<file path="config.mk">
export PLATFORM = asap7
export DESIGN_NAME = uart_tx_serial
export DESIGN_NICKNAME = d
export VERILOG_FILES = /design/src/rtl/uart_tx_serial_pkg.sv /design/src/rtl/uart_baud_gen.sv /design/src/rtl/uart_tx_serial.sv
export SDC_FILE = /design/constraint.sdc
export NUM_CORES = 1
export LEC_CHECK = 0
export ABC_CLOCK_PERIOD_IN_PS = 700
export BUFFER_PORTS_ARGS = -buffer_cell BUFx2_ASAP7_75t_R
export CAP_MARGIN = 20
export CORE_MARGIN = 2
export CORE_UTILIZATION = 51
export CORNER = TC
export CTS_CLUSTER_DIAMETER = 8
export DETAILED_ROUTE_END_ITERATION = 7
export PLACE_DENSITY = 0.7
export SLEW_MARGIN = 0
export SYNTH_ARGS = -nofsm -noshare
export SYNTH_HDL_FRONTEND = slang
export SYNTH_SLANG_ARGS = --single-unit
export TNS_END_PERCENT = 10
</file>
<file path="constraint.sdc">
# times in ps, capacitances in fF
create_clock -name clk -period 700 [get_ports clk]
set_clock_uncertainty 15 [all_clocks]
set_input_delay 35 -clock clk [delete_from_list [all_inputs] [get_ports clk]]
set_output_delay 35 -clock clk [all_outputs]
set_load 0.5 [all_outputs]
</file>
<file path="src/rtl/uart_tx_serial_pkg.sv">
// uart_tx_serial_pkg: constants shared along the UART path.
// FSM state encodings, ASCII codes and the bit-period helper.
package uart_tx_serial_pkg;

  localparam logic [1:0] ST_IDLE  = 2'd0;
  localparam logic [1:0] ST_START = 2'd1;
  localparam logic [1:0] ST_DATA  = 2'd2;
  localparam logic [1:0] ST_STOP  = 2'd3;

  localparam logic [7:0] ASCII_CR = 8'd13;
  localparam logic [7:0] ASCII_LF = 8'd10;
  localparam logic [7:0] ASCII_SP = 8'd32;

  function automatic int clks_per_bit(
    input int clk_freq,
    input int baud
  );
    return clk_freq / baud;
  endfunction

endpackage

</file>
<file path="src/rtl/uart_baud_gen.sv">
// uart_baud_gen: bit-period counter producing one tick per bit.
// Shared by the UART transmitter and receiver.
module uart_baud_gen #(
  parameter int CLKS_PER_BIT = 868
) (
  input  logic clk,
  input  logic rst,
  input  logic clr,
  input  logic en,
  output logic tick
);

  localparam int W =
    (CLKS_PER_BIT > 1) ? $clog2(CLKS_PER_BIT) : 1;
  localparam logic [W-1:0] LAST = W'(CLKS_PER_BIT - 1);

  logic [W-1:0] cnt;

  assign tick = en && (cnt == LAST);

  always_ff @(posedge clk or posedge rst) begin
    if (rst) begin
      cnt <= '0;
    end else if (clr) begin
      cnt <= '0;
    end else if (en) begin
      cnt <= tick ? '0 : cnt + W'(1);
    end
  end

endmodule

</file>
<file path="src/rtl/uart_tx_serial.sv">
// uart_tx_serial: 8N1 UART transmitter, LSB first.
// Accepts a byte on tstart && tready and drives a registered txd.
module uart_tx_serial
  import uart_tx_serial_pkg::*;
#(
  parameter int CLK_FREQ  = 100_000_000,
  parameter int BAUD      = 115_200,
  parameter int STOP_BITS = 1
) (
  input  logic       clk,
  input  logic       rst,
  input  logic       tstart,
  input  logic [7:0] tbus,
  output logic       tready,
  output logic       txd
);

  localparam int CLKS_PER_BIT = clks_per_bit(CLK_FREQ, BAUD);
  localparam logic [2:0] LAST_STOP = 3'(STOP_BITS - 1);

  if (CLKS_PER_BIT < 2) begin : g_bad_cpb
    $error("uart_tx_serial: CLKS_PER_BIT must be >= 2");
  end
  if (STOP_BITS != 1 && STOP_BITS != 2) begin : g_bad_stop
    $error("uart_tx_serial: STOP_BITS must be 1 or 2");
  end

  logic [1:0] state;
  logic [7:0] shift;
  logic [2:0] bit_idx;
  logic       tick;
  logic       accept;
  logic       busy;

  assign accept = tready && tstart;
  assign busy   = (state != ST_IDLE);

  uart_baud_gen #(
    .CLKS_PER_BIT(CLKS_PER_BIT)
  ) u_baud (
    .clk (clk),
    .rst (rst),
    .clr (accept),
    .en  (busy),
    .tick(tick)
  );

  // bit_idx counts data bits in DATA and stop bits in STOP
  always_ff @(posedge clk or posedge rst) begin
    if (rst) begin
      state   <= ST_IDLE;
      txd     <= 1'b1;
      tready  <= 1'b1;
      shift   <= '0;
      bit_idx <= '0;
    end else begin
      unique case (state)
        ST_IDLE: begin
          if (accept) begin
            shift   <= tbus;
            tready  <= 1'b0;
            txd     <= 1'b0;
            bit_idx <= '0;
            state   <= ST_START;
          end
        end
        ST_START: begin
          if (tick) begin
            txd     <= shift[0];
            bit_idx <= '0;
            state   <= ST_DATA;
          end
        end
        ST_DATA: begin
          if (tick) begin
            if (bit_idx == 3'd7) begin
              txd     <= 1'b1;
              bit_idx <= '0;
              state   <= ST_STOP;
            end else begin
              shift   <= {1'b0, shift[7:1]};
              txd     <= shift[1];
              bit_idx <= bit_idx + 3'd1;
            end
          end
        end
        ST_STOP: begin
          if (tick) begin
            if (bit_idx == LAST_STOP) begin
              tready  <= 1'b1;
              bit_idx <= '0;
              state   <= ST_IDLE;
            end else begin
              bit_idx <= bit_idx + 3'd1;
            end
          end
        end
        default: begin
          state <= ST_IDLE;
        end
      endcase
    end
  end

endmodule

</file>
======== After elaboration in Yosys (flattened, before gate mapping) ========
Index checks and enable logic that the tools add are counted.
storage, ports and cells
  bits in registers ....................... 25
  input bits .............................. 11
  output and inout bits ................... 2
cells by class
  add/sub/neg operators ................... 2
  equality and inequality tests ........... 12
  mux-type cells .......................... 29
  reductions and logical operators ........ 14
operators with widths
  cell                     count
  $mux W10                 3
  $mux W8                  3
  $mux W3                  6
  $pmux W8 S2              1
  $reduce_and A4 Y1        4
  $mux W2                  6
  $pmux W3 S4              1
  $add A10 B1 Y10 const B  1
  $eq A10 B10 Y1 const B   1
  $ne A2 B2 Y1 const B     4
  $pmux W2 S4              1
  $reduce_bool A2 Y1       4
  $mux W1                  6
  $ne A2 B1 Y1 const B     3
  $reduce_and A6 Y1        1
  $eq A2 B2 Y1 const B     2
  $add A3 B1 Y3 const B    1
  $eq A3 B3 Y1 const B     1
  $logic_not A3 Y1         1
  $pmux W1 S3              1
  $reduce_bool A3 Y1       1
  $eq A2 B1 Y1 const B     1
  $logic_and A1 B1 Y1      2
  $logic_not A2 Y1         1
  $pmux W1 S2              1

======== Depth between registers and ports, before layout ========
Gate-level depths: netlist of the first run.
  depth in word-level cells ............... 5
  mapped depth ............................ 7

======== By module ========
Synthesis of the first run repeated with hierarchy kept, for this count alone.
unflattened totals
  cell total of the unflattened synthesis .. 150
  area total of the unflattened synthesis .. 20.879 sq um
modules (own cells, without submodules)
  module          instances  cells an instance  area an instance (sq um)
  uart_tx_serial  1          93                 12.728
  uart_baud_gen   1          57                 8.150

======== Worst setup path before layout of the first run ========
OpenSTA, ideal clock, no wires.
  kind .................................... register -> register
  from .................................... reg state[0]
  to ...................................... reg bit_idx[0]
  arrival ................................. 243.4 ps
  path slack .............................. 416.7 ps
  stages on the path, launching flop included .. 7
  clock period less this slack ............ 283.3 ps
  path through ............................ DFFASRHQNx1 -> BUFx6f -> AND2x2 -> OR4x1 -> OR3x1 -> OR4x1 -> OAI21x1
on the way
  longest elaborated chain between the ends .. 4
RTL lines
  what                         line                  text
  start: declaration           uart_tx_serial.sv:28  logic [1:0] state;
  start signal: assignment     uart_tx_serial.sv:51  state <= ST_IDLE;
  start signal: assignment     uart_tx_serial.sv:64  state <= ST_START;
  start signal: assignment     uart_tx_serial.sv:71  state <= ST_DATA;
  $reduce_bool A2 Y1           uart_tx_serial.sv:36  assign busy = (state != ST_IDLE);
  $logic_and A1 B1 Y1          uart_baud_gen.sv:19   assign tick = en && (cnt == LAST);
  $ne A2 B1 Y1 (no line)       n/a
  $reduce_and A4 Y1 (no line)  n/a
  end signal: assignment       uart_tx_serial.sv:83  bit_idx <= bit_idx + 3'd1;
  end signal: assignment       uart_tx_serial.sv:94  bit_idx <= bit_idx + 3'd1;
  end: declaration             uart_tx_serial.sv:30  logic [2:0] bit_idx;
Parallel ways exist; a longest one is shown, timed or not.
A chain may end at the register's enable or synchronous reset.

======== Final worst setup path of the first run ========
  from .................................... reg state[1]
  to ...................................... reg shift[6]
on the way
  longest elaborated chain between the ends .. 4
RTL lines
  what                         line                  text
  $reduce_bool A2 Y1           uart_tx_serial.sv:36
  $logic_and A1 B1 Y1          uart_baud_gen.sv:19
  $ne A2 B1 Y1 (no line)       n/a
  $reduce_and A4 Y1 (no line)  n/a
  end signal: assignment       uart_tx_serial.sv:60  shift <= tbus;
  end signal: assignment       uart_tx_serial.sv:81  shift <= {1'b0, shift[7:1]};
  end: declaration             uart_tx_serial.sv:29  logic [7:0] shift;
Parallel ways exist; a longest one is shown, timed or not.

==> results of run 1 <==
[worst reg2reg max path: cells and delay by family (launching register included)]
family	cells	stage delay, ps
DFF	1	104
and+or+nand+nor	2	77
AOI/OAI and AO/OA	2	73
buffers and inverters	1	62
[sequential cells by signal (all words and copies together) (netlist names)]
register,flops
u_baud.cnt,10
tready,1
state,2
txd,1
shift,8
bit_idx,3
[worst paths after layout]
kind	slack, ps	endpoint
max in group asynchronous	613	txd$_DFFE_PP1P_
setup / recovery	353	shift[6]$_DFFE_PP0P_
min in group asynchronous	9	u_baud.cnt[9]$_DFFE_PP0P_
hold / removal	2	shift[7]$_DFFE_PP0P_
setup reg to reg	353	shift[6]$_DFFE_PP0P_
hold reg to reg	40	txd$_DFFE_PP1P_
[cell usage after synthesis (3+ instances only)]
| cell type | n | area (um^2) |
|---|---|---|
| OR3x1 | 12 | 1.05 |
| XOR2x2 | 3 | 0.481 |
| DFFASRHQNx1 | 25 | 9.48 |
| NAND2x1 | 4 | 0.350 |
| OAI21x1 | 10 | 1.17 |
| AND3x1 | 16 | 1.40 |
| BUFx2 | 6 | 0.437 |
| OR2x2 | 3 | 0.262 |
| AO21x1 | 17 | 1.49 |
| OR4x1 | 7 | 0.714 |
| AND2x2 | 7 | 0.612 |
| INVx1 | 20 | 0.875 |
| OA21x2 | 12 | 1.22 |
[cell type report]
| class | instances | area, um^2 |
|---|---|---|
| sequential | 25 | 9.48 |
| timing repair buffer | 15 | 1.11 |
| clock buffer | 4 | 0.292 |
| multi-input combinational | 105 | 10.7 |
| fill | 211 | 15.0 |
| inverter | 20 | 0.875 |
| tie | 25 | 1.09 |
| tap | 46 | 1.34 |
[routing by layer]
metal  part of all wire  track usage  vias to the layer above
M6                    0            0                        0
M4                0.078       0.0164                       12
M3                 0.52       0.0902                       81
M7                    0            0                        -
M1                    -            -                      592
M2                 0.36       0.0866                      891
M5                0.028       0.0116                        0
[where the power goes]
part	internal [mW]	switching (mW)	total, mW	leakage (nW)
combinational	0.00140	0.00232	0.00373	15.3
sequential	0.0268	0	0.0268	4.07
clock	0.00586	0.0124	0.0183	0.273
[cell families after synthesis]
family          count (synthesis)  synth area share
other cells                     1           0.00202
buf+inv                        27            0.0673
simple gates                   54             0.230
xor+xnor                        5            0.0370
compound gates                 46             0.226
flops                          25             0.437
[per-stage QoR]
step | instances | instance area, um^2
after global routing | 240 | 24.9
after CTS | 240 | 24.9
after detailed placement | 234 | 24.4
final | 240 | 24.9
after floorplan | 182 | 22.7
after global placement | 234 | 24.4
[placed cells by master, fill, tap and decap left out]
cell type    synthesis  layout
DFFASRHQNx1         25      25
TIEHIx1              1      25
INVx1               20      20
BUFx2                6      18
AO21x1              17      17
AND3x1              16      16
OA21x2              12      12
OR3x1               12      12
OAI21x1             10      10
OR4x1                7       7
AND2x2               7       7
NAND2x1              4       4
OR2x2                3       3
XOR2x2               3       3
OA211x2              2       2
XNOR2x2              2       2
NOR2x1               2       2
AO211x2              1       1
OR5x1                1       1
NOR3x1               1       1
NAND2x2              1       1
AOI21x1              1       1
AO32x1               1       1
AOI211x1             1       1
AO221x1              1       1
BUFx3                0       1
==> flow_summary.ini, run 1 <==
[clock_network]
clk_pin_slew_ps = 44
cts_tree = done
hold_buffers = 2
numClockSinks = 25
clock_latency_ps = 51
numCtsBuffers = 3
clockRootBuffer = BUFx2
cts_buffer_depth = 2
cts_max_level = 1
post-cts-setup-buffers = 0
cts_resized = 0

[sta]
rsz0062_at_grt = no
drv_slew = 0
worst_hold_slack_ps = 1.96
finalSetupViolCount = 0
slew_headroom = 0.634
period_minus_slack_ps = 347
fin_crit_sh = 0.495
setup_tns_ps = 0
finalWorstSetupSlack_ps = 353
hold_violations = 0
tightest_slew_ps = 117
fmax_mhz = 2880

[routing]
num_vias = 1576
remaining_drc_errors = 0
wl_m2_um = 141
dr_wl_m4_um = 30
wirelength_um = 387
drt_iter0_drc = 49
antenna_left = 0
drtPass1Iterations = 3
avgRoutedWirePerCell_um = 1.61
wl_m3_um = 203
viasPerCell = 6.57

[layout]
utilization = 0.623
nNetsFinal = 206
layout-drive-gt1-share = 0.258
antenna_cells = 0
area_growth_pct = 14.8

[place]
gp_congestion = 0.512
dp_slack_ps = 359
place_hpwl_um = 296
portBuffers = 12

[floorplan]
num_io_pins = 13
die_w_um = 10.5
initial_utilization = 0.543
dieArea_um2 = 111
dieHeight_um = 10.5
num_rows = 23
coreArea_um2 = 39.9

[pwr]
max-vdd-ir-drop_uv = 893
finalPower_mw = 0.0488
leakagePower_nw = 19.7
p_per_area_nw_per_um2 = 1960

[logic_synthesis]
synth_flop_cell = DFFASRHQNx1
syn-instance-count = 158
syn_area_per_cell_um2 = 0.137
synthArstFlopShare = 1.00
ys_seq_area_frac = 0.437
syn_area_um2 = 21.7
ys_seq_elements = 25
ys_types = 26
synth_warnings = 1

[worst_setup_path]
path_cells = INVx1 > AND2x2 > AO21x1 > NAND2x2 > OA21x2
cpMaxStageDelayCell = DFFASRHQNx1
r2r_cells = 5
crit_path_start = state[1]$_DFFE_PP0P_
cpPeakStageDelay_ps = 104
crit_required_ps = 719
crit_buf_inv = 1
cp-end-kind = flop
cp.arrival_ps = 366
path_class = flop to flop
crit_family = flip-flops
r2r_start = state[1]$_DFFE_PP0P_
path_max_fanout = 12
cp.depth = 5
cp-start-kind = flop

[min_path]
hp-start = tbus[7]
hold_depth = 3
hp-class = primary input to flop

[global_routing]
grt_usage = 0.0424
grt_max_degree = 26
grt_overflow = 0
grt_pass1_vias = 1407
grt_pass1_wl_um = 642

[status]
status = finished, final reports clean

[flow_run]
maxCapViolCount = 0
Power figures use the tool's default switching activity.
==> run 2, diff against run 1 <==
- ABC_CLOCK_PERIOD_IN_PS: 700 -> 290
- PLACE_DENSITY: 0.7 -> 0.73
- clock period: 700 -> 290 ps (I/O delays scaled with it)
==> flow_summary.ini, run 2 (same netlist as run 1, synthesis figures left out) <==
[floorplan]
coreArea_um2 = 39.9
num_io_pins = 13
num_rows = 23
dieHeight_um = 10.5
initial_utilization = 0.543
dieArea_um2 = 111
die_w_um = 10.5

[clock_network]
numClockSinks = 25
cts_buffer_depth = 2
clock_latency_ps = 51
cts_max_level = 1
clockRootBuffer = BUFx2
clk_pin_slew_ps = 43
numCtsBuffers = 3
cts_tree = done

[routing]
num_vias = 1748
antenna_left = 0
drtPass1Iterations = 4
wl_m2_um = 152
avgRoutedWirePerCell_um = 1.63
wl_m3_um = 235
wirelength_um = 454
viasPerCell = 6.29
remaining_drc_errors = 0
dr_wl_m4_um = 44
drt_iter0_drc = 58

[pwr]
combPwrFrac = 0.111
p_int_mw = 0.0855
sw_frac_of_total = 0.305
switching_power_mw = 0.0375
leakagePower_nw = 25.1
seq_power_share = 0.526
max-vdd-ir-drop_uv = 1720
p_per_area_nw_per_um2 = 4390
pwr-share-clk = 0.363

[worst_setup_path]
cp-start-kind = flop
crit_required_ps = 310
cp.arrival_ps = 307
path_max_fanout = 3
path_class = flop to flop
cp-end-kind = flop

[sta]
tightest_slew_ps = 140
period_minus_slack_ps = 287
drv_slew = 0
fin_crit_sh = 0.989
fmax_mhz = 3490
slew_headroom = 0.563
finalSetupViolCount = 0
rsz0062_at_grt = yes
hold_violations = 0
setup_tns_ps = 0

[layout]
largest_register_ffs = 10
nFillCells = 207
final_cell_mix = BUFx2 (37), DFFASRHQNx1 (25), TIEHIx1 (25)
area_growth_pct = 29.2
largestRegisters = u_baud.cnt: 10 flops, shift: 8 flops, bit_idx: 3 flops
layout_commonest_cell = BUFx2
layout-drive-gt1-share = 0.384
fin_cells = 278
layout.area.seq_um2 = 9.48
multi_input_area_um2 = 10.7
nNetsFinal = 244
antenna_cells = 0
regMostFlops = u_baud.cnt

[place]
place_hpwl_um = 343
placed_cells = 252
gp_congestion = 0.506
portBuffers = 12

[status]
status = finished, final reports clean

[global_routing]
grt_usage = 0.0519
grt_pass1_vias = 1728
grt_max_degree = 16
grt_pass1_wl_um = 763
grt_overflow = 0

[flow_run]
maxCapViolCount = 0

[min_path]
hp-class = primary input to async pin
-- run 2: final cells by class --
class	count	share of cell area
Multi-Input combinational cell	105	0.382
Sequential cell	25	0.339
Timing Repair Buffer	53	0.151
Tap cell	46	0.0479
Tie cell	25	0.0391
Inverter	20	0.0313
Clock buffer	4	0.0104
-- run 2: timing repair --
| item | in CTS | in global routing |
|---|---|---|
| setup buffers | 0 | 1 |
| gates resized for setup | 0 | 1 |
| endpoints found under the setup margin | 0 | 9 |
| hold buffers | 21 | 0 |
| endpoints found under the hold margin | 27 | 0 |
-- run 2: path summary, 6_finish.rpt --
| kind | startpoint | to | slack [ps] | depth (start not counted) |
|---|---|---|---|---|
| max in group asynchronous | rst | shift[1]$_DFFE_PP0P_ | 165 | 5 |
| min in group clk | tstart | shift[7]$_DFFE_PP0P_ | 10 | 4 |
| hold reg to reg | txd$_DFFE_PP1P_ | txd$_DFFE_PP1P_ | 41 | 1 |
| setup reg to reg | u_baud.cnt[0]$_DFFE_PP0P_ | u_baud.cnt[6]$_DFFE_PP0P_ | 3 | 5 |
| setup / recovery | u_baud.cnt[0]$_DFFE_PP0P_ | u_baud.cnt[6]$_DFFE_PP0P_ | 3 | 5 |
| hold / removal | rst | u_baud.cnt[4]$_DFFE_PP0P_ | 9 | 4 |
-- run 2: critical path, cell delays in order, from the launching register on --
cell and delay, ps:
DFFASRHQNx1 78, OR2x2 34, OR4x1 46, OR3x1 41
XOR2x2 37, AND2x2 19
-- run 2: metrics by stage --
| step | area (um^2) | hold slack, ps | utilization | power, mW | setup WS (ps) |
|---|---|---|---|---|---|
| 6_report | 28.0 | 8.91 | 0.701 | 0.123 | 3.27 |
| 5_1_grt | 28.0 | 8.94 | 0.701 | 0.127 | -0.521 |
| 4_1_cts | 27.8 | 7.80 | 0.697 | 0.123 | 1.94 |
| 3_5_place_dp | 26.0 | 26.7 | 0.652 | 0.0759 | 8.68 |
| 3_3_place_gp | 26.0 | 26.4 | 0.652 | 0.0758 | 13.1 |
| 2_1_floorplan | 22.7 | 9.59 | - | 0.0726 | 6.67 |
-- run 2: routing by layer --
metal	global-route usage	part of all wire	vias to the layer above
M2	0.104	0.33	937
M1	-	-	668
M6	0	0	0
M7	0	0	-
M3	0.113	0.52	124
M4	0.0131	0.097	19
M5	0.0195	0.048	0
-- run 2: power groups by stage --
stage          logic [mW]  clock network [mW]  registers [mW]
5_1_grt            0.0144              0.0484          0.0647
3_3_place_gp      0.00851                   0          0.0673
3_5_place_dp      0.00855                   0          0.0673
4_1_cts            0.0132              0.0452          0.0647
6_report           0.0136              0.0446          0.0647
2_1_floorplan     0.00528                   0          0.0673
==> run 3, diff against run 2 <==
- CORE_ASPECT_RATIO: default -> 0.9
- CORE_UTILIZATION: 51 -> 50
- PLACE_DENSITY: 0.73 -> 0.72
==> flow_summary.ini, run 3 (same netlist as run 1, synthesis figures left out) <==
[sta]
finalWorstSetupSlack_ps = 7.46
tightest_slew_ps = 73.1
period_minus_slack_ps = 283
finalSetupViolCount = 0
slew_headroom = 0.772
hold_violations = 0
drv_slew = 0
rsz0062_at_grt = yes
fmax_mhz = 3540
worst_hold_slack_ps = 4.22
fin_crit_sh = 0.974

[place]
place_hpwl_um = 317
portBuffers = 12
gp_congestion = 0.575
dp_slack_ps = 8.44

[layout]
largestRegisters = u_baud.cnt: 10 flops, shift: 8 flops, bit_idx: 3 flops
regMostFlops = u_baud.cnt
nFillCells = 219
final_cell_mix = BUFx2 (39), DFFASRHQNx1 (25), TIEHIx1 (25)
multi_input_area_um2 = 10.7
layout-drive-gt1-share = 0.382
area_growth_pct = 28.9
layout.area.seq_um2 = 9.48
antenna_cells = 0
layout_commonest_cell = BUFx2
utilization = 0.685
largest_register_ffs = 10
nNetsFinal = 245

[min_path]
hp-class = primary input to async pin

[pwr]
leakagePower_nw = 24.8
p_per_area_nw_per_um2 = 4400
finalPower_mw = 0.123
max-vdd-ir-drop_uv = 2100

[clock_network]
clockRootBuffer = BUFx2
numCtsBuffers = 3
cts_tree = done
cts_max_level = 1
clk_pin_slew_ps = 41
clock_latency_ps = 50
cts_resized = 0
numClockSinks = 25
cts_buffer_depth = 2

[worst_setup_path]
reg2reg_slack_ps = 7
cp-start-kind = flop
cpMaxStageDelayCell = DFFASRHQNx1
crit_family = compound AO/OA/AOI/OAI gates
path_class = flop to flop
cpPeakStageDelay_ps = 79
path_max_fanout = 8
crit_path_start = state[1]$_DFFE_PP0P_
crit_buf_inv = 0
r2r_start = state[1]$_DFFE_PP0P_
path_cells = AO211x2 > OR4x1 > OAI21x1 > AO21x1 > OA21x2
crit_required_ps = 311
worstReg2RegEnd = shift[6]$_DFFE_PP0P_
r2r_cells = 5
cp.arrival_ps = 303
cp-end-kind = flop

[floorplan]
dieArea_um2 = 112
coreArea_um2 = 40.7
num_rows = 22
initial_utilization = 0.532
dieHeight_um = 10.2
die_w_um = 10.9
num_io_pins = 13

[global_routing]
grt_overflow = 0
grt_pass1_wl_um = 717
grt_usage = 0.0479
grt_pass1_vias = 1582
grt_max_degree = 15

[routing]
wirelength_um = 439
avgRoutedWirePerCell_um = 1.58
viasPerCell = 6.13
drt_iter0_drc = 22
remaining_drc_errors = 0
antenna_left = 0
num_vias = 1698
drtPass1Iterations = 4

[status]
status = finished, final reports clean

[flow_run]
maxCapViolCount = 0
[run 3: changes by cell type in the layout (fill, tap and decap cells not counted)]
cell    previous run  this run
AO21x1            16        17
BUFx2             37        39
BUFx6f             1         0
AO21x2             1         0
[run 3: metal layers]
layer / wire, um / GRT usage / part of all wire
M2: 151 / 0.0957 / 0.34
M7: 0 / 0 / 0
M3: 238 / 0.108 / 0.54
M5: 12 / 0.0126 / 0.027
M4: 37 / 0.0141 / 0.084
M6: 0 / 0 / 0
[run 3: final cells by class]
type,instances,share of cell area
Clock buffer,4,0.0104
Inverter,20,0.0313
Multi-Input combinational cell,105,0.383
Sequential cell,25,0.339
Tap cell,44,0.0460
Tie cell,25,0.0392
Timing Repair Buffer,54,0.151
[run 3: report_power, final]
group / internal (mW) / leakage, nW / switching [mW]
combinational: 0.00694 / 20.4 / 0.00693
sequential: 0.0647 / 4.07 / 0
clock: 0.0141 / 0.273 / 0.0300
total: 0.0858 / 24.8 / 0.0369
[run 3: how the worst max path moves through the flow]
stage | to | slack (ps) | cells past startpoint
finish | shift[6]$_DFFE_PP0P_ | 7 | 5
global route | shift[6]$_DFFE_PP0P_ | -0.4 | 5
CTS | u_baud.cnt[6]$_DFFE_PP0P_ | 5 | 5
detailed placement | u_baud.cnt[6]$_DFFE_PP0P_ | 8 | 5
global placement | bit_idx[0]$_DFFE_PP0P_ | 14 | 5
floorplan | bit_idx[0]$_DFFE_PP0P_ | 7 | 6
[run 3: timing repair]
item	in CTS	in global routing
hold buffers	21	2
hold endpoints to repair	24	2
setup buffers	0	1
setup endpoints to repair	0	2
[run 3: worst register-to-register path: cells and delay by family (launching register included)]
| kind | cells | stage delay (ps) |
|---|---|---|
| AND/OR/NAND/NOR | 1 | 48 |
| flip-flops | 1 | 79 |
| AO/OA/AOI/OAI | 4 | 127 |
[run 3: metrics by stage]
step	setup TNS, ps	cell area, um^2	std cells
CTS	0	27.7	274
global placement	0	25.9	249
floorplan	0	22.7	182
global route	-0.423	27.9	277
detailed placement	0	25.9	249
finish	0	27.9	277
